==> config.mk <==
export PLATFORM = asap7
export DESIGN_NAME = fetch_stage_flat
export DESIGN_NICKNAME = d
export VERILOG_FILES = /design/src/rtl/mips_pipeline_pkg.sv /design/src/rtl/fetch_stage_if.sv /design/src/rtl/if_id_register.sv /design/src/rtl/fetch_stage.sv /design/src/flat_wrapper.sv
export SDC_FILE = /design/constraint.sdc
export NUM_CORES = 1
export LEC_CHECK = 0
export BUFFER_PORTS_ARGS = -buffer_cell BUFx2_ASAP7_75t_R
export CORE_MARGIN = 1.2
export CORE_UTILIZATION = 59
export CORNER = BC
export DETAILED_ROUTE_END_ITERATION = 10
export PLACE_DENSITY = 0.95
export SETUP_SLACK_MARGIN = 15.0
export SLEW_MARGIN = 20
export SYNTH_ARGS = -nofsm -noshare
export SYNTH_HDL_FRONTEND = slang
export SYNTH_HIERARCHICAL = 1
export SYNTH_MINIMUM_KEEP_SIZE = 0
export SYNTH_SLANG_ARGS = --single-unit
==> constraint.sdc <==
# times in ps, capacitances in fF
create_clock -name clk -period 392 [get_ports clk]
set_clock_uncertainty 5 [all_clocks]
set_input_delay 19.6 -clock clk [delete_from_list [all_inputs] [get_ports clk]]
set_output_delay 19.6 -clock clk [all_outputs]
set_load 3 [all_outputs]
==> src/rtl/mips_pipeline_pkg.sv <==
// Shared MIPS pipeline definitions: fetch defaults, NOP encoding and the
// IF/ID payload record that is also consumed by the decode stage.
package mips_pipeline_pkg;

  localparam int unsigned XLEN       = 32;
  localparam int unsigned WORD_BYTES = 4;

  localparam logic [XLEN-1:0] NOP_INSTR          = 32'h0000_0000;
  localparam logic [XLEN-1:0] DEFAULT_RESET_PC   = 32'h0000_0000;
  localparam int unsigned     DEFAULT_IMEM_WORDS = 66;

  // IF/ID pipeline payload
  typedef struct packed {
    logic [XLEN-1:0] instruction;
    logic [XLEN-1:0] pcplus4;
    logic            valid;
  } if_id_t;

  localparam if_id_t IF_ID_BUBBLE = '{instruction: NOP_INSTR, pcplus4: '0, valid: 1'b0};

  // Word index of a byte address lies beyond the populated instruction memory
  function automatic logic word_out_of_range(input logic [XLEN-1:0] addr,
                                             input int unsigned     words);
    return addr[XLEN-1:2] >= (XLEN-2)'(words);
  endfunction

endpackage

==> src/rtl/fetch_stage_if.sv <==
// Fetch-stage bus: hazard/redirect controls, instruction memory port and
// IF/ID outputs. master = pipeline control + memory side, slave = fetch stage.
interface fetch_stage_if;
  import mips_pipeline_pkg::*;

  logic            stall;
  logic            flush;
  logic            redirect;
  logic [XLEN-1:0] redirect_target;
  logic [XLEN-1:0] imem_address;
  logic [XLEN-1:0] imem_instruction;
  logic [XLEN-1:0] pc;
  logic [XLEN-1:0] if_id_instruction;
  logic [XLEN-1:0] if_id_pcplus4;
  logic            if_id_valid;
  logic            addr_err;

  modport master (
    output stall, flush, redirect, redirect_target, imem_instruction,
    input  imem_address, pc, if_id_instruction, if_id_pcplus4, if_id_valid, addr_err
  );

  modport slave (
    input  stall, flush, redirect, redirect_target, imem_instruction,
    output imem_address, pc, if_id_instruction, if_id_pcplus4, if_id_valid, addr_err
  );
endinterface

==> src/rtl/if_id_register.sv <==
// IF/ID pipeline register with clear (bubble), hold and load controls.
// Ports: clk, rst (async active-high), clear, hold, d (payload in), q (payload out).
// clear has priority over hold.
module if_id_register
  import mips_pipeline_pkg::*;
(
  input  logic   clk,
  input  logic   rst,
  input  logic   clear,
  input  logic   hold,
  input  if_id_t d,
  output if_id_t q
);

  always_ff @(posedge clk or posedge rst) begin
    if (rst) begin
      q <= IF_ID_BUBBLE;
    end else if (clear) begin
      q <= IF_ID_BUBBLE;
    end else if (!hold) begin
      q <= d;
    end
  end

endmodule

==> src/rtl/fetch_stage.sv <==
// MIPS instruction-fetch stage: PC register, next-PC selection, fetch range
// and alignment checks, and the IF/ID register.
// Ports: clk, rst (async active-high), bus (fetch_stage_if.slave):
//   in : stall, flush, redirect, redirect_target, imem_instruction
//   out: imem_address (= pc), pc, if_id_instruction, if_id_pcplus4,
//        if_id_valid, addr_err (sticky until reset)
module fetch_stage
  import mips_pipeline_pkg::*;
#(
  parameter logic [31:0] RESET_PC   = DEFAULT_RESET_PC,
  parameter int unsigned IMEM_WORDS = DEFAULT_IMEM_WORDS
) (
  input  logic          clk,
  input  logic          rst,
  fetch_stage_if.slave  bus
);

  logic [XLEN-1:0] pc_q;
  logic [XLEN-1:0] pc_next;
  logic [XLEN-1:0] pc_plus4;
  logic            fetch_oor;
  logic            capture;
  logic            err_set;
  logic            addr_err_q;
  if_id_t          if_id_d;
  if_id_t          if_id_q;

  assign pc_plus4  = pc_q + XLEN'(WORD_BYTES);
  assign fetch_oor = word_out_of_range(pc_q, IMEM_WORDS);
  assign capture   = !bus.redirect && !bus.flush && !bus.stall;

  // Next-PC priority: redirect (word-aligned target), stall, sequential
  always_comb begin
    pc_next = pc_plus4;
    if (bus.redirect) begin
      pc_next = {bus.redirect_target[XLEN-1:2], 2'b00};
    end else if (bus.stall) begin
      pc_next = pc_q;
    end
  end

  // Out-of-range fetches enter IF/ID as a bubble that still carries PC+4
  always_comb begin
    if_id_d.instruction = fetch_oor ? NOP_INSTR : bus.imem_instruction;
    if_id_d.pcplus4     = pc_plus4;
    if_id_d.valid       = !fetch_oor;
  end

  assign err_set = (capture && fetch_oor) ||
                   (bus.redirect && (bus.redirect_target[1:0] != 2'b00));

  always_ff @(posedge clk or posedge rst) begin
    if (rst) begin
      pc_q       <= RESET_PC;
      addr_err_q <= 1'b0;
    end else begin
      pc_q       <= pc_next;
      addr_err_q <= addr_err_q | err_set;
    end
  end

  if_id_register u_if_id (
    .clk   (clk),
    .rst   (rst),
    .clear (bus.redirect | bus.flush),
    .hold  (bus.stall),
    .d     (if_id_d),
    .q     (if_id_q)
  );

  assign bus.imem_address      = pc_q;
  assign bus.pc                = pc_q;
  assign bus.if_id_instruction = if_id_q.instruction;
  assign bus.if_id_pcplus4     = if_id_q.pcplus4;
  assign bus.if_id_valid       = if_id_q.valid;
  assign bus.addr_err          = addr_err_q;

endmodule

==> src/flat_wrapper.sv <==
// flat-port wrapper written by rule: the top's interface ports become plain ports
module fetch_stage_flat import mips_pipeline_pkg::*;
#(
  parameter logic [31:0] RESET_PC   = DEFAULT_RESET_PC,
  parameter int unsigned IMEM_WORDS = DEFAULT_IMEM_WORDS
)
  (clk, rst, bus_stall, bus_flush, bus_redirect, bus_redirect_target, bus_imem_instruction, bus_imem_address, bus_pc, bus_if_id_instruction, bus_if_id_pcplus4, bus_if_id_valid, bus_addr_err);
  fetch_stage_if bus_i ();
  input  logic clk;
  input  logic rst;
  input wire logic [$bits(bus_i.stall)-1:0] bus_stall;
  input wire logic [$bits(bus_i.flush)-1:0] bus_flush;
  input wire logic [$bits(bus_i.redirect)-1:0] bus_redirect;
  input wire logic [$bits(bus_i.redirect_target)-1:0] bus_redirect_target;
  input wire logic [$bits(bus_i.imem_instruction)-1:0] bus_imem_instruction;
  output wire logic [$bits(bus_i.imem_address)-1:0] bus_imem_address;
  output wire logic [$bits(bus_i.pc)-1:0] bus_pc;
  output wire logic [$bits(bus_i.if_id_instruction)-1:0] bus_if_id_instruction;
  output wire logic [$bits(bus_i.if_id_pcplus4)-1:0] bus_if_id_pcplus4;
  output wire logic [$bits(bus_i.if_id_valid)-1:0] bus_if_id_valid;
  output wire logic [$bits(bus_i.addr_err)-1:0] bus_addr_err;
  assign bus_i.stall = bus_stall;
  assign bus_i.flush = bus_flush;
  assign bus_i.redirect = bus_redirect;
  assign bus_i.redirect_target = bus_redirect_target;
  assign bus_i.imem_instruction = bus_imem_instruction;
  assign bus_imem_address = bus_i.imem_address;
  assign bus_pc = bus_i.pc;
  assign bus_if_id_instruction = bus_i.if_id_instruction;
  assign bus_if_id_pcplus4 = bus_i.if_id_pcplus4;
  assign bus_if_id_valid = bus_i.if_id_valid;
  assign bus_addr_err = bus_i.addr_err;
  fetch_stage #(.RESET_PC(RESET_PC), .IMEM_WORDS(IMEM_WORDS)) u_core (.clk(clk), .rst(rst), .bus(bus_i));
endmodule
==> asap7_excerpts/config.mk <==
# From asap7/config.mk (excerpt)
# A value set with ?= is a default, which the design's own settings replace.
export DONT_USE_CELLS          = *x1p*_ASAP7* *xp*_ASAP7*
export DONT_USE_CELLS          += SDF* ICG*
export MIN_ROUTING_LAYER       ?= M2
export MIN_CLK_ROUTING_LAYER   ?= M4
export MAX_ROUTING_LAYER       ?= M7
==> asap7_excerpts/tech.lef <==
# From asap7/lef/asap7_tech_1x_201209.lef (excerpt)
LAYER M1
  TYPE ROUTING ;
  DIRECTION VERTICAL ;
  PITCH 0.036 ;
  WIDTH 0.018 ;
END M1
LAYER M2
  TYPE ROUTING ;
  DIRECTION HORIZONTAL ;
  WIDTH 0.018 ;
  PITCH 0.045 0.036 ;
END M2
LAYER M3
  TYPE ROUTING ;
  DIRECTION VERTICAL ;
  PITCH 0.036 ;
  WIDTH 0.018 ;
END M3
LAYER M4
  TYPE ROUTING ;
  DIRECTION HORIZONTAL ;
  PITCH 0.048 ;
  WIDTH 0.024 ;
END M4
LAYER M5
  TYPE ROUTING ;
  DIRECTION VERTICAL ;
  PITCH 0.048 ;
  WIDTH 0.024 ;
END M5
LAYER M6
  TYPE ROUTING ;
  DIRECTION HORIZONTAL ;
  PITCH 0.064 ;
  WIDTH 0.032 ;
END M6
LAYER M7
  TYPE ROUTING ;
  DIRECTION VERTICAL ;
  PITCH 0.064 ;
  WIDTH 0.032 ;
  TYPE ROUTING ;
  DIRECTION VERTICAL ;
END M7
# From asap7/lef/asap7sc7p5t_28_R_1x_220121a.lef (excerpt)
SITE asap7sc7p5t
  CLASS CORE ;
  SIZE 0.054 BY 0.270 ;
END asap7sc7p5t
==> asap7_excerpts/setRC.tcl <==
# From asap7/setRC.tcl (excerpt)
# kohm/um and fF/um, for estimates until the routed wires are extracted.
set_layer_rc -layer M2 -resistance 4.62311E-02 -capacitance 1.84542E-01
set_layer_rc -layer M3 -resistance 3.63251E-02 -capacitance 1.53955E-01
set_layer_rc -layer M4 -resistance 2.03083E-02 -capacitance 1.89434E-01
set_layer_rc -layer M5 -resistance 1.93005E-02 -capacitance 1.71593E-01
set_layer_rc -layer M6 -resistance 1.18619E-02 -capacitance 1.76146E-01
set_layer_rc -layer M7 -resistance 1.25311E-02 -capacitance 1.47030E-01
set_wire_rc -signal -resistance 3.23151E-02 -capacitance 1.73323E-01
set_wire_rc -clock -resistance 5.13971E-02 -capacitance 1.44549E-01
==> asap7_excerpts/cells.lib <==
/* An excerpt, not the whole library; the values are those that the flow read. Cells: for some kinds
   of gate, the type with the most total area after synthesis (run 1). It also covers part of the
   worst setup path after synthesis (run 1). Some of that path's arcs have their delay table, with
   only the index points near the path's slews and loads. Where several tables fit an arc's edges,
   the slowest sets its delay; tables that set no delay on this path are left out. Units and nominal
   conditions, the same in each file, are given once. Everything else is left out. */
/* asap7/lib/NLDM/asap7sc7p5t_INVBUF_RVT_FF_nldm_220122.lib.gz */
library (asap7sc7p5t_INVBUF_RVT_FF_nldm_211120) {
  delay_model : table_lookup;
  capacitive_load_unit (1,ff);
  leakage_power_unit : "1pW";
  time_unit : "1ps";
  voltage_unit : "1V";
  nom_temperature : 0;
  nom_voltage : 0.77;
  operating_conditions (PVT_0P77V_0C) {
    process : 1;
    temperature : 0;
    voltage : 0.77;
  }
  lu_table_template (delay_template_7x7_x1) {
    variable_1 : input_net_transition;
    variable_2 : total_output_net_capacitance;
  }
  cell (BUFx2_ASAP7_75t_R) {
    area : 0.0729;
    leakage_power () {
      value : 86.9786;
    }
    pin (Y) {
      direction : output;
      function : "A";
      timing () {
        related_pin : "A";
        timing_sense : positive_unate;
        timing_type : combinational;
        cell_rise (delay_template_7x7_x1) {
          index_1 ("5, 10, 20");
          index_2 ("2.88, 5.76, 11.52");
          values ( \
            "15.1458, 19.2469, 27.0069", \
            "16.6819, 20.7855, 28.5441", \
            "19.4002, 23.4934, 31.2509" \
          );
        }
      }
    }
    pin (A) {
      direction : input;
      capacitance : 0.577042;
    }
  }
  cell (INVx1_ASAP7_75t_R) {
    area : 0.04374;
    leakage_power () {
      value : 32.6162;
    }
    pin (Y) {
      direction : output;
      function : "!A";
    }
    pin (A) {
      direction : input;
      capacitance : 0.683716;
    }
  }
}
/* asap7/lib/NLDM/asap7sc7p5t_OA_RVT_FF_nldm_211120.lib.gz */
library (asap7sc7p5t_OA_RVT_FF_nldm_211120) {
  lu_table_template (delay_template_7x7_x1) {
    variable_1 : input_net_transition;
    variable_2 : total_output_net_capacitance;
  }
  cell (OA211x2_ASAP7_75t_R) {
    area : 0.11664;
    pin (Y) {
      direction : output;
      function : "(A1 * B * C) + (A2 * B * C)";
      timing () {
        related_pin : "B";
        timing_sense : positive_unate;
        timing_type : combinational;
        when : "(A1 * !A2 * C)";
        cell_rise (delay_template_7x7_x1) {
          index_1 ("10, 20");
          index_2 ("1.44, 2.88");
          values ( \
            "21.0047, 23.8775", \
            "23.1398, 26.0131" \
          );
        }
      }
    }
    pin (A1) {
      direction : input;
      capacitance : 0.541166;
    }
    pin (A2) {
      direction : input;
      capacitance : 0.570419;
    }
    pin (B) {
      direction : input;
      capacitance : 0.437017;
    }
    pin (C) {
      direction : input;
      capacitance : 0.447261;
    }
  }
  cell (OA21x2_ASAP7_75t_R) {
    area : 0.10206;
    leakage_power () {
      value : 118.393;
    }
    pin (Y) {
      direction : output;
      function : "(A1 * B) + (A2 * B)";
    }
    pin (A1) {
      direction : input;
      capacitance : 0.618357;
    }
    pin (A2) {
      direction : input;
      capacitance : 0.64849;
    }
    pin (B) {
      direction : input;
      capacitance : 0.636321;
    }
  }
}
/* asap7/lib/NLDM/asap7sc7p5t_SIMPLE_RVT_FF_nldm_211120.lib.gz */
library (asap7sc7p5t_SIMPLE_RVT_FF_nldm_250407) {
  lu_table_template (delay_template_7x7) {
    variable_1 : input_net_transition;
    variable_2 : total_output_net_capacitance;
  }
  cell (AND2x2_ASAP7_75t_R) {
    area : 0.08748;
    cell_leakage_power : 91.3895;
    leakage_power () {
      value : 91.3895;
    }
    pin (Y) {
      direction : output;
      function : "(A * B)";
      timing () {
        related_pin : "B";
        timing_sense : positive_unate;
        timing_type : combinational;
        cell_rise (delay_template_7x7) {
          index_1 ("20, 40");
          index_2 ("1.44, 2.88");
          values ( \
            "18.674, 21.1732", \
            "22.2, 24.7497" \
          );
        }
      }
    }
    pin (A) {
      direction : input;
      capacitance : 0.565527;
    }
    pin (B) {
      direction : input;
      capacitance : 0.577011;
    }
  }
  cell (AND4x1_ASAP7_75t_R) {
    area : 0.10206;
    pin (Y) {
      direction : output;
      function : "(A * B * C * D)";
      timing () {
        related_pin : "D";
        timing_sense : positive_unate;
        timing_type : combinational;
        cell_rise (delay_template_7x7) {
          index_1 ("20, 40, 80");
          index_2 ("0.72, 1.44, 2.88");
          values ( \
            "23.1777, 26.0617, 30.894", \
            "24.6138, 27.5692, 32.4811", \
            "26.7493, 29.7651, 34.758" \
          );
        }
      }
    }
    pin (A) {
      direction : input;
      capacitance : 0.65759;
    }
    pin (B) {
      direction : input;
      capacitance : 0.613859;
    }
    pin (C) {
      direction : input;
      capacitance : 0.612111;
    }
    pin (D) {
      direction : input;
      capacitance : 0.630056;
    }
  }
  cell (AND5x1_ASAP7_75t_R) {
    area : 0.11664;
    pin (Y) {
      direction : output;
      function : "(A * B * C * D * E)";
      timing () {
        related_pin : "D";
        timing_sense : positive_unate;
        timing_type : combinational;
        cell_rise (delay_template_7x7) {
          index_1 ("5, 10, 20");
          index_2 ("5.76, 11.52, 23.04");
          values ( \
            "42.9185, 58.836, 89.3039", \
            "43.6827, 59.6158, 90.0994", \
            "45.0067, 60.9195, 91.405" \
          );
        }
      }
    }
    pin (A) {
      direction : input;
      capacitance : 0.565781;
    }
    pin (B) {
      direction : input;
      capacitance : 0.521039;
    }
    pin (C) {
      direction : input;
      capacitance : 0.519626;
    }
    pin (D) {
      direction : input;
      capacitance : 0.519304;
    }
    pin (E) {
      direction : input;
      capacitance : 0.560405;
    }
  }
}
/* asap7/lib/NLDM/asap7sc7p5t_SEQ_RVT_FF_nldm_220123.lib */
library (asap7sc7p5t_SEQ_RVT_FF_nldm_220123) {
  lu_table_template (delay_template_7x7) {
    variable_1 : input_net_transition;
    variable_2 : total_output_net_capacitance;
  }
  cell (DFFASRHQNx1_ASAP7_75t_R) {
    area : 0.37908;
    leakage_power () {
      value : 190.671;
    }
    pin (QN) {
      direction : output;
      function : "IQN";
      timing () {
        related_pin : "CLK";
        timing_sense : non_unate;
        timing_type : rising_edge;
        cell_rise (delay_template_7x7) {
          index_1 ("5, 10");
          index_2 ("0.72, 1.44, 2.88");
          values ( \
            "36.9439, 40.4758, 46.3054", \
            "38.459, 42.001, 47.8334" \
          );
        }
      }
    }
    pin (CLK) {
      direction : input;
      capacitance : 0.503152;
    }
    pin (D) {
      direction : input;
      capacitance : 0.623429;
    }
    pin (RESETN) {
      direction : input;
      capacitance : 0.802909;
    }
    pin (SETN) {
      direction : input;
      capacitance : 1.16446;
    }
    ff (IQN,IQNN) {
      clear : "!SETN";
      clocked_on : "CLK";
      next_state : "!D";
      preset : "!RESETN";
    }
  }
}
; ---- Word-level counts from Yosys, hierarchy flattened
; Cells that the tools add are included.
[totals]
elab_cells = 26
inputBits = 69
out_inout_bits = 130
regBits = 98
[op_classes]
addsub = 1
n_mux = 5
eq_ne = 2
bitwise = 2
n_reduce_logical = 10
magnitude_cmp = 1
[op_table]
columns = op, count
row1 = 65-bit two-way mux, 2
row2 = 32-bit two-way mux, 3
row3 = 32-bit by 3-bit adder with 32-bit output (second input constant), 1
row4 = 30-bit by 7-bit greater-or-equal comparator with 1-bit output (second input constant), 1
row5 = 1-bit logical AND, 4
row6 = 1-bit zero test, 4
row7 = 2-bit by 1-bit inequality test with 1-bit output (second input constant), 2
row8 = 1-bit OR, 2
row9 = 2-bit nonzero test, 1
row10 = 1-bit logical OR, 1

; ---- Depth between registers and ports, before layout
; Gate-level depths: netlist (run 1).
[depth]
depth_word = 6
depth_mapped = 10
depth_no_buf = 7

; ---- Modules after synthesis
; Netlist (run 1), hierarchy kept.
[modules_own_cells]
columns = module, cells_per_inst, n_inst, area_per_inst_um2, seq_area_each_um2
row1 = if_id_register, 349, 1, 50.184, 24.640
row2 = fetch_stage, 360, 1, 42.676, 11.751

; ---- Least setup slack after synthesis (run 1)
; Ideal clock, no wire load.
[synth_path]
kind = flip-flop to flip-flop
startpoint = register u_core.pc_q[12], in the netlist u_core/bus.imem_address[12]
endpoint = register u_core/u_if_id/q[44] in the netlist's numbering
path_buffers = 3
path_stages_with_launch = 11
t_arrival_ps = 242.4
path_slack_ps = 129.9
setup_ps = 14.7
synth_period_minus_slack_ps = 262.1
required_ps = 372.3
cell_sequence = DFFASRHQNx1 > BUFx2 > AND4x1 > AND5x1 > AND5x1 > OA211x2 > BUFx2 > BUFx2 > AND2x2 > AND2x2 > OA21x2
[synth_lines]
columns = item, line
row1 = start: declaration, fetch_stage.sv:18  ; logic [XLEN-1:0] pc_q;
row2 = start signal: assignment, fetch_stage.sv:57  ; pc_q <= pc_next;
row3 = end signal: assignment, if_id_register.sv:17  ; q <= IF_ID_BUBBLE;
row4 = end signal: assignment, if_id_register.sv:19  ; q <= IF_ID_BUBBLE;
row5 = end signal: assignment, if_id_register.sv:21  ; q <= d;
row6 = end: declaration, if_id_register.sv:12  ; output if_id_t q

; ---- Cells and area after synthesis (run 1), for the excerpt's cell types
[synth_cells_by_type]
columns = cell_type, count, area_um2
row1 = DFFASRHQNx1, 96, 36.392
row2 = AND2x2, 157, 13.734
row3 = OA21x2, 77, 7.859
row4 = BUFx2, 63, 4.593
row5 = INVx1, 101, 4.418
row6 = AND4x1, 6, 0.612
row7 = AND5x1, 4, 0.467
row8 = OA211x2, 3, 0.350
row9 = types not in the excerpt (23), 202, 24.436
row10 = all cells, 709, 92.860

; ---- Worst setup path after synthesis (run 1), arc by arc
; Ideal clock, no wire load.
[synth_launch]
kind = flip-flop to flip-flop
launch_clk_at_ps = 0.0
[synth_arcs]
columns = cell_type, arc, edge_in_out, in_slew_ps, load_fF, cell_delay_ps, t_out_ps
row1 = DFFASRHQNx1, CLK to QN, rise to rise, 0.0, 0.58, 34.7, 34.7
row2 = BUFx2, A to Y, rise to rise, 12.5, 6.21, 22.1, 56.8
row3 = AND4x1, D to Y, rise to rise, 21.3, 0.56, 22.6, 79.4
row4 = AND5x1, E to Y, rise to rise, 9.9, 0.52, 29.4, 108.8
row5 = AND5x1, D to Y, rise to rise, 11.6, 0.44, 29.2, 138.0
row6 = OA211x2, B to Y, rise to rise, 11.3, 0.58, 19.6, 157.6
row7 = BUFx2, A to Y, rise to rise, 7.9, 4.15, 17.8, 175.4
row8 = BUFx2, A to Y, rise to rise, 15.3, 5.76, 22.2, 197.6
row9 = AND2x2, B to Y, rise to rise, 20.1, 0.57, 17.2, 214.8
row10 = AND2x2, A to Y, rise to rise, 6.2, 0.65, 13.5, 228.3
row11 = OA21x2, A2 to Y, rise to rise, 6.1, 0.62, 14.1, 242.4
[synth_capture]
t_arrival_ps = 242.4
required_ps = 372.3
path_slack_ps = 129.9

==> results_dict.tcl, run 1 <==
set metrics [dict create \
    fin_crit_ps 297 \
    numPortBuffers 194 \
    p_clk_share_pct 31.3 \
    area_growth_pct 22.6 \
    setup_viol 0 \
    crit_cells 7 \
    intPower_uw 479 \
    dp_cells 1018 \
    finalMaxSlewViolations 0 \
    cts_root_buffer "BUFx4" \
    vias 7127 \
    path_common_cell "OR3x1" \
    timing.rr.start "u_core/bus.imem_address[2]" \
    pwr-share-comb_pct 31.5 \
    drc 0 \
    cp-endpoint "u_core/u_if_id/q[21]" \
    cts-htree-levels 3 \
    worst_setup_path_start_kind "flip-flop" \
    clk_pin_slew_worst_paths_ps 21 \
    synth_flop_cell "DFFASRHQNx1" \
    p_per_area_mw_per_mm2 6530 \
    status "finished clean" \
    wl_m4_um 268 \
    relSlewSlack_pct 27.5 \
    n_antenna_cell 0 \
    holdWs_ps 3.18 \
    seq_area_frac_synth_pct 39.2 \
    ir_drop_v 0.00232 \
    final_cell_area_um2 114 \
    worst-path-buf-inv 0 \
    clk_path_buf_depth 2 \
    synth_area_leaders "DFFASRHQNx1, AND2x2, OA21x2" \
    arrival_ps 327 \
    cp_cell_sequence "OR3x1 -> OR2x2 -> OR3x1 -> OR3x1 -> XNOR2x2 -> AND2x2 -> OA21x2" \
    numClockSinks 96 \
    cts_inserted_buffers 9 \
    critical_path_required_ps 422 \
    rsz0062_at_grt "no" \
    fin_ws_ps 94.8 \
    synthCells 709 \
    drv_cap 0 \
    critPathKind "flip-flop to flip-flop" \
    die_w_um 14.9 \
    max_freq_mhz 3360 \
    initial_utilization_pct 61.3 \
    worst_pin_slew_ps 232 \
    synth.cell_area_um2 92.9 \
    rows 45 \
    cts_tree "done" \
    critPathTopFamily "simple AND/OR/NAND/NOR gates" \
    synth.avg_cell_area_um2 0.131 \
    holdBufCountCts 63 \
    seqPwrFrac_pct 37.2 \
    synth_async_sr_flop_share_pct 100 \
    ys_types 31 \
    p_sw_share_pct 35.6 \
    layout-drive-gt1-share_pct 59.0 \
    crit_path_top_delay_cell "DFFASRHQNx1" \
    cts_resized 0 \
    final_nets 1072 \
    p_sw_uw 265 \
    fin_crit_sh_pct 75.8 \
    dieArea_um2 223 \
    worstSetupStartpoint "u_core/bus.imem_address[2]" \
    pin_count 199 \
    ff2ff_path_depth 7 \
    post_drt_wl_per_cell_um 1.96 \
    ant_nets 0 \
    wl_m2_um 754 \
    clock_latency_ps 49 \
    path_max_fanout 16 \
    placed_area_um2 107 \
    viasPerCell 6.49 \
    hold_viol 0 \
    ff2ff_setup_slack_ps 95 \
    yosys_warnings 34 \
    grt_pass1_wl_um 3360 \
    dp.final_hpwl_um 1480 \
    gp_congestion 0.562 \
    die_h_um 14.9 \
    coreArea_um2 152 \
    drt_pass1_iterations 4 \
    ys_ff_latch 96 \
    endpoint_kind "flip-flop" \
    postCtsSetupBuffers 0 \
    hp-class "input pin to flip-flop" \
    synth_top_area_share_pct 39.2 \
    yosysTopAreaCell "DFFASRHQNx1" \
    r2r-end "u_core/u_if_id/q[21]" \
    dr_wl_m3_um 1040 \
    grtUsageTotal_pct 11.6 \
    yosysMostFrequentCell "AND2x2" \
    synth_common_cells "AND2x2, INVx1, DFFASRHQNx1, OA21x2, BUFx2" \
    grt_max_degree 66 \
    drt-total-wl_um 2150 \
    tns_ps 0 \
    grt_overflow 0 \
    final_util_pct 75.1 \
    pre_cts_ws_ps 103 \
    first_iter_violations 219 \
    final_cells 1098 \
    power_leakage_nw 64.1 \
    grt_pass1_vias 6562 \
    report.power.total_uw 744 \
    slowest_delay_ps 62 \
]
## how the worst min path moves through the flow
stage / startpoint / end / slack [ps] / depth (start not counted)
after detailed placement: bus_redirect_target[3] / u_core/bus.imem_address[3] / 29 / 2
final: bus_redirect_target[1] / u_core/bus.addr_err / 3 / 5
after global placement: bus_redirect_target[15] / u_core/bus.imem_address[15] / 28 / 2
after floorplan: bus_redirect_target[15] / u_core/bus.imem_address[15] / 17 / 1
after global routing: bus_imem_instruction[31] / u_core/u_if_id/q[64] / 0.06 / 4
after CTS: bus_redirect_target[12] / u_core/bus.imem_address[12] / 0.2 / 4
## layer usage
| layer | vias up | GRT usage (%) | share of wire [%] |
|---|---|---|---|
| M7 | - | 0 | 0 |
| M6 | 0 | 0 | 0 |
| M5 | 0 | 3.50 | 3.8 |
| M4 | 88 | 3.86 | 12 |
| M3 | 586 | 23.4 | 49 |
| M2 | 3772 | 25.8 | 35 |
| M1 | 2681 | - | - |
## registers in the layout (all words and copies together), names as in the netlist
| register | count |
|---|---|
| u_core/u_if_id/q | 65 |
| u_core/bus.imem_address | 30 |
| u_core/bus.addr_err | 1 |
## cells in the final DEF, fill, tap and decap left out, types with 9 or more instances in the layout
cell type / Yosys / routed
BUFx4: 0 / 9
OAI21x1: 15 / 15
AND2x4: 30 / 30
TIEHIx1: 2 / 96
OR4x1: 11 / 11
OR3x1: 20 / 20
AO21x1: 27 / 27
AND2x2: 157 / 157
DFFASRHQNx1: 96 / 96
OA21x2: 77 / 77
AND3x1: 10 / 10
INVx1: 101 / 100
BUFx2: 63 / 261
XNOR2x2: 22 / 22
OR2x2: 15 / 15
## cell type report
type                       instances  area, um2
clock buffer                      15       1.78
clock inverter                     1     0.0875
tap                               90       2.62
inverter                         102       4.51
timing repair buffer             262       19.2
fill                             754       37.7
sequential                        96       36.4
multi-input combinational        430       44.8
tie                              102       4.46
## logic make-up after synthesis
logic type             Yosys count  synth area share, %
AND/OR/NAND/NOR                270                 27.9
buffers and inverters          180                 12.4
AO/OA/AOI/OAI                  136                 16.2
flip-flops                      96                 39.2
XOR/XNOR                        24                 4.15
other                            3                0.141
## worst min-delay path, stage by stage
cell,delay (ps)
BUFx2,10
OA21x2,15
NOR2x1,7
OAI21x1,5
BUFx2,13
## power groups by stage
stage | sequential (mW) | clock (mW) | combinational [mW]
3_5_place_dp | 0.283 | 0 | 0.217
6_report | 0.277 | 0.233 | 0.234
5_1_grt | 0.277 | 0.244 | 0.244
4_1_cts | 0.276 | 0.234 | 0.232
2_1_floorplan | 0.276 | 0 | 0.186
3_3_place_gp | 0.283 | 0 | 0.215
(Power assumes the default switching activity.)
==> run 2: changes to the inputs <==
Settings changed: CORE_UTILIZATION 59 to 54, PLACE_DENSITY 0.95 to 0.9.
Clock period 392 ps to 305 ps, I/O delays scaled along.
==> results_dict.tcl, run 2 (synthesis gave the netlist of run 1 again) <==
set metrics [dict create \
    status "finished clean" \
    grt_pass1_vias 7075 \
    tns_ps 0 \
    endpoint_kind "flip-flop" \
    die_h_um 15.5 \
    largest_register_ffs 65 \
    dieArea_um2 241 \
    ir_drop_v 0.00325 \
    grt_max_degree 66 \
    hp-class "input pin to flip-flop" \
    worst_setup_path_start_kind "flip-flop" \
    relSlewSlack_pct 27.5 \
    cts_root_buffer "BUFx4" \
    holdBufCountCts 109 \
    layout-drive-gt1-share_pct 61.1 \
    final_cells 1157 \
    power_leakage_nw 66.7 \
    grt_pass1_wl_um 3590 \
    drc 0 \
    dp_cells 1032 \
    clk_pin_slew_worst_paths_ps 24 \
    max_freq_mhz 3570 \
    most-common-layout-cells "BUFx2, AND2x2, INVx1, DFFASRHQNx1, TIEHIx1" \
    setup_viol 0 \
    min_delay_worst_endpoint "u_core/bus.imem_address[21]" \
    cts_inserted_buffers 9 \
    placed_area_um2 108 \
    worst_pin_slew_ps 232 \
    p_per_area_mw_per_mm2 8310 \
    crit_path_top_delay_cell "DFFASRHQNx1" \
    clk_path_buf_depth 2 \
    initial_utilization_pct 54.8 \
    gp_congestion 0.556 \
    vias 7466 \
    top_register "u_core/u_if_id/q" \
    cts-htree-levels 3 \
    drt-total-wl_um 2290 \
    slowest_delay_ps 54 \
    ff2ff_path_depth 7 \
    grt_overflow 0 \
    coreArea_um2 169 \
    worst-path-buf-inv 0 \
    first_iter_violations 209 \
    min_path_cells 5 \
    cts_resized 0 \
    fin_crit_sh_pct 91.8 \
    finalMaxSlewViolations 0 \
    critPathTopFamily "simple AND/OR/NAND/NOR gates" \
    hp-start "bus_redirect_target[21]" \
    rows 48 \
    p_sw_uw 356 \
    arrival_ps 311 \
    viasPerCell 6.45 \
    post_drt_wl_per_cell_um 1.97 \
    final_nets 1125 \
    rsz0062_at_grt "no" \
    pin_count 199 \
    final_cell_area_um2 118 \
    p_sw_share_pct 36.2 \
    seqPwrFrac_pct 35.8 \
    intPower_uw 626 \
    timing.rr.start "u_core/bus.imem_address[10]" \
    pwr-share-comb_pct 33.2 \
    postCtsSetupBuffers 0 \
    die_w_um 15.5 \
    hold_viol 0 \
    path_common_cell "AND5x1" \
    drt_pass1_iterations 4 \
    cts_tree "done" \
    cp_cell_sequence "AND4x1 -> AND5x1 -> AND5x1 -> OA211x2 -> AND2x2 -> AND2x4 -> OA21x2" \
    r2r-end "u_core/u_if_id/q[60]" \
    area_growth_pct 27.1 \
    numPortBuffers 194 \
    worstSetupStartpoint "u_core/bus.imem_address[10]" \
    grtUsageTotal_pct 11.4 \
    dp.final_hpwl_um 1540 \
    ff2ff_setup_slack_ps 25 \
    path_max_fanout 34 \
    ant_nets 0 \
    critPathKind "flip-flop to flip-flop" \
    n_antenna_cell 0 \
    numClockSinks 96 \
    clock_latency_ps 50 \
    final_common_cell "BUFx2" \
    p_clk_share_pct 31.0 \
    critical_path_required_ps 336 \
    fin_crit_ps 280 \
    drv_cap 0 \
]
-- run 2: worst register-to-register path: cells and delay by family, from the launching register on --
kind	cells	stage delay [ps]
flip-flops	1	54
AO/OA/AOI/OAI	2	69
AND/OR/NAND/NOR	5	138
-- run 2: layout make-up --
type,count,area [um2]
fillers,816,51.4
multi-input cells,430,44.8
flip-flops and latches,96,36.4
repair buffers,315,23.1
inverters,102,4.51
tie cells,102,4.46
well taps,96,2.80
clock buffers,13,1.63
clock inverters,3,0.248
-- run 2: stage by stage --
stage	power (mW)	setup WS, ps	util [%]	hold slack [ps]
6_report	0.981	25.1	69.7	2.74
5_1_grt	1.01	22.0	69.7	0.0949
4_1_cts	0.979	29.6	69.7	1.56
3_5_place_dp	0.648	35.1	63.9	24.6
3_3_place_gp	0.645	40.2	63.9	24.1
2_1_floorplan	0.593	42.9	-	12.5
-- run 2: worst max-delay path by stage --
stage | end | slack (ps) | cells past startpoint
after floorplan | u_core/u_if_id/q[44] | 43 | 10
after global placement | u_core/u_if_id/q[62] | 40 | 7
after detailed placement | u_core/u_if_id/q[60] | 35 | 7
after CTS | u_core/u_if_id/q[36] | 30 | 7
after global routing | u_core/u_if_id/q[60] | 22 | 7
final | u_core/u_if_id/q[60] | 25 | 7
-- run 2: routing by layer --
layer	vias up	track usage, %	wire (um)
M1	2787	-	-
M2	3933	25.2	777
M3	642	23.4	1130
M4	104	3.79	293
M5	0	3.45	88
M6	0	0	0
M7	-	0	0
-- run 2: power by group through the flow --
stage | registers [mW] | clock network [mW] | logic [mW]
after CTS | 0.351 | 0.307 | 0.322
after floorplan | 0.354 | 0 | 0.239
after detailed placement | 0.360 | 0 | 0.288
after global routing | 0.352 | 0.319 | 0.339
final | 0.351 | 0.304 | 0.326
after global placement | 0.360 | 0 | 0.285
==> run 3: changes to the inputs <==
Settings changed: ABC_AREA set to 1, CORE_UTILIZATION 54 to 55, PLACE_DENSITY 0.9 to 0.91.
==> results_dict.tcl, run 3 <==
set metrics [dict create \
    cts_tree "done" \
    path_common_cell "NAND2x1" \
    slowest_delay_ps 61 \
    gp_congestion 0.551 \
    drt-total-wl_um 2310 \
    n_antenna_cell 0 \
    hp-start "bus_redirect" \
    clk_pin_slew_worst_paths_ps 21 \
    viasPerCell 6.30 \
    final_nets 1178 \
    register_area_um2 36.4 \
    seq_area_frac_synth_pct 38.3 \
    report.power.total_mw 1.00 \
    multi_input_area_um2 46.3 \
    critPathKind "flip-flop to flip-flop" \
    max_freq_mhz 4200 \
    fin_crit_ps 238 \
    relSlewSlack_pct 32.8 \
    first_iter_violations 162 \
    cts_root_buffer "BUFx4" \
    most-common-layout-cells "BUFx2, NAND2x1, INVx1, DFFASRHQNx1, TIEHIx1" \
    top_register "u_core/u_if_id/q" \
    grt_pass1_vias 7336 \
    area_growth_pct 29.3 \
    grtUsageTotal_pct 11.6 \
    cts_resized 0 \
    cts_inserted_buffers 9 \
    synth_async_sr_flop_share_pct 100 \
    yosysTopAreaCell "DFFASRHQNx1" \
    fin_ws_ps 66.8 \
    numClockSinks 96 \
    final_common_cell "BUFx2" \
    endpoint_kind "flip-flop" \
    worst-path-buf-inv 2 \
    drv_cap 0 \
    initial_utilization_pct 56.1 \
    grt_max_degree 66 \
    finalMaxSlewViolations 0 \
    critPathTopFamily "simple AND/OR/NAND/NOR gates" \
    hold_viol 0 \
    synthCells 723 \
    ant_nets 0 \
    die_w_um 15.5 \
    holdBufCountCts 146 \
    postCtsSetupBuffers 0 \
    crit_path_top_delay_cell "DFFASRHQNx1" \
    numPortBuffers 194 \
    arrival_ps 270 \
    layout-drive-gt1-share_pct 40.7 \
    rsz0062_at_grt "no" \
    coreArea_um2 169 \
    worst_setup_path_start_kind "flip-flop" \
    critical_path_required_ps 337 \
    synth_common_cells "NAND2x1, INVx1, DFFASRHQNx1, BUFx2, AND2x2" \
    synth_flop_cell "DFFASRHQNx1" \
    synth_area_leaders "DFFASRHQNx1, NAND2x1, NAND3x1" \
    dp.final_hpwl_um 1590 \
    p_per_area_mw_per_mm2 8170 \
    yosys_warnings 34 \
    tns_ps 0 \
    synth.avg_cell_area_um2 0.131 \
    yosysMostFrequentCell "NAND2x1" \
    timing.rr.start "u_core/bus.imem_address[17]" \
    ys_types 32 \
    drt_pass1_iterations 4 \
    cp_cell_sequence "AND4x1 -> NAND2x1 -> NOR2x1 -> NAND3x1 -> INVx2 -> AND2x2 -> NAND2x1 -> AOI21x1 -> BUFx2" \
    path_max_fanout 33 \
    pre_cts_ws_ps 82.6 \
    ys_ff_latch 96 \
    largest_register_ffs 65 \
    cts-htree-levels 3 \
    fillers 719 \
    drc 0 \
    dieArea_um2 241 \
    clock_latency_ps 50 \
    fin_crit_sh_pct 78.1 \
    worst_pin_slew_ps 215 \
    status "finished clean" \
    rows 48 \
    synth.cell_area_um2 94.9 \
    post_drt_wl_per_cell_um 1.91 \
    worstSetupStartpoint "u_core/bus.imem_address[17]" \
    hp-class "input pin to flip-flop" \
    grt_pass1_wl_um 3640 \
    die_h_um 15.5 \
    grt_overflow 0 \
    setup_viol 0 \
    power_leakage_nw 61.4 \
    synth_top_area_share_pct 38.3 \
    clk_path_buf_depth 2 \
    vias 7626 \
    ir_drop_v 0.00333 \
    pin_count 199 \
]
-- run 3: cell count changes after synthesis, moves of 17 or more --
cell,before,now
OA21x2,77,2
NAND3x1,0,37
AOI21x1,0,34
XNOR2x2,22,0
XOR2x2,2,19
NAND2x1,4,164
OR3x1,20,0
AND2x4,30,0
NOR2x1,8,37
AND2x2,157,41
-- run 3: through the flow --
stage          util [%]  instances  hold WS (ps)  area (um2)
2_1_floorplan         -        822          11.7        99.3
3_3_place_gp       65.1       1048          24.8         110
3_5_place_dp       65.1       1048          25.0         110
4_1_cts            72.5       1210         0.957         123
5_1_grt            72.5       1210          3.39         123
6_report           72.5       1210          4.31         123
-- run 3: power by group --
group	internal, mW	switching [mW]	leakage, nW
Sequential	0.326	0.0303	10.1
Clock	0.143	0.166	1.57
Combinational	0.138	0.200	49.7
-- run 3: cell families (layout without fill, tap and decap cells) --
group                     count (synthesis)  after routing  synth area share (%)
AOI/OAI and AO/OA                       103            103                  12.9
buffers and inverters                   193            485                  12.8
DFF                                      96             96                  38.3
xor gates and xnor gates                 19             19                  3.21
and+or+nand+nor                         309            309                  32.7
other                                     3            102                 0.138
-- run 3: layout make-up --
| type | instances | area share, % |
|---|---|---|
| well taps | 96 | 2.28 |
| inverters | 124 | 4.58 |
| clock inverters | 3 | 0.214 |
| tie cells | 102 | 3.63 |
| flip-flops and latches | 96 | 29.6 |
| clock buffers | 13 | 1.37 |
| multi-input cells | 431 | 37.7 |
| repair buffers | 345 | 20.6 |
-- run 3: final timing paths --
| kind | cells after the start | slack [ps] | end |
|---|---|---|---|
| worst max register to register | 9 | 67 | u_core/u_if_id/q[64] |
| worst min-delay path | 4 | 4 | u_core/bus.imem_address[30] |
| max in group asynchronous | 2 | 242 | u_core/u_if_id/q[12] |
| min in group asynchronous | 2 | 6 | u_core/bus.addr_err |
| worst max-delay path | 9 | 67 | u_core/u_if_id/q[64] |
| worst min register to register | 3 | 42 | u_core/u_if_id/q[8] |
-- run 3: layer usage --
layer	wire length, um	GRT usage (%)
M7	0	0
M5	125	4.33
M3	1160	24.7
M2	718	23.8
M4	299	3.87
M6	0	0
-- run 3: worst register-to-register path, stage delays in order, from the launching register on --
cell,delay [ps]
DFFASRHQNx1,61
AND4x1,31
NAND2x1,9
NOR2x1,10
NAND3x1,11
INVx2,33
AND2x2,30
NAND2x1,8
AOI21x1,11
BUFx2,16
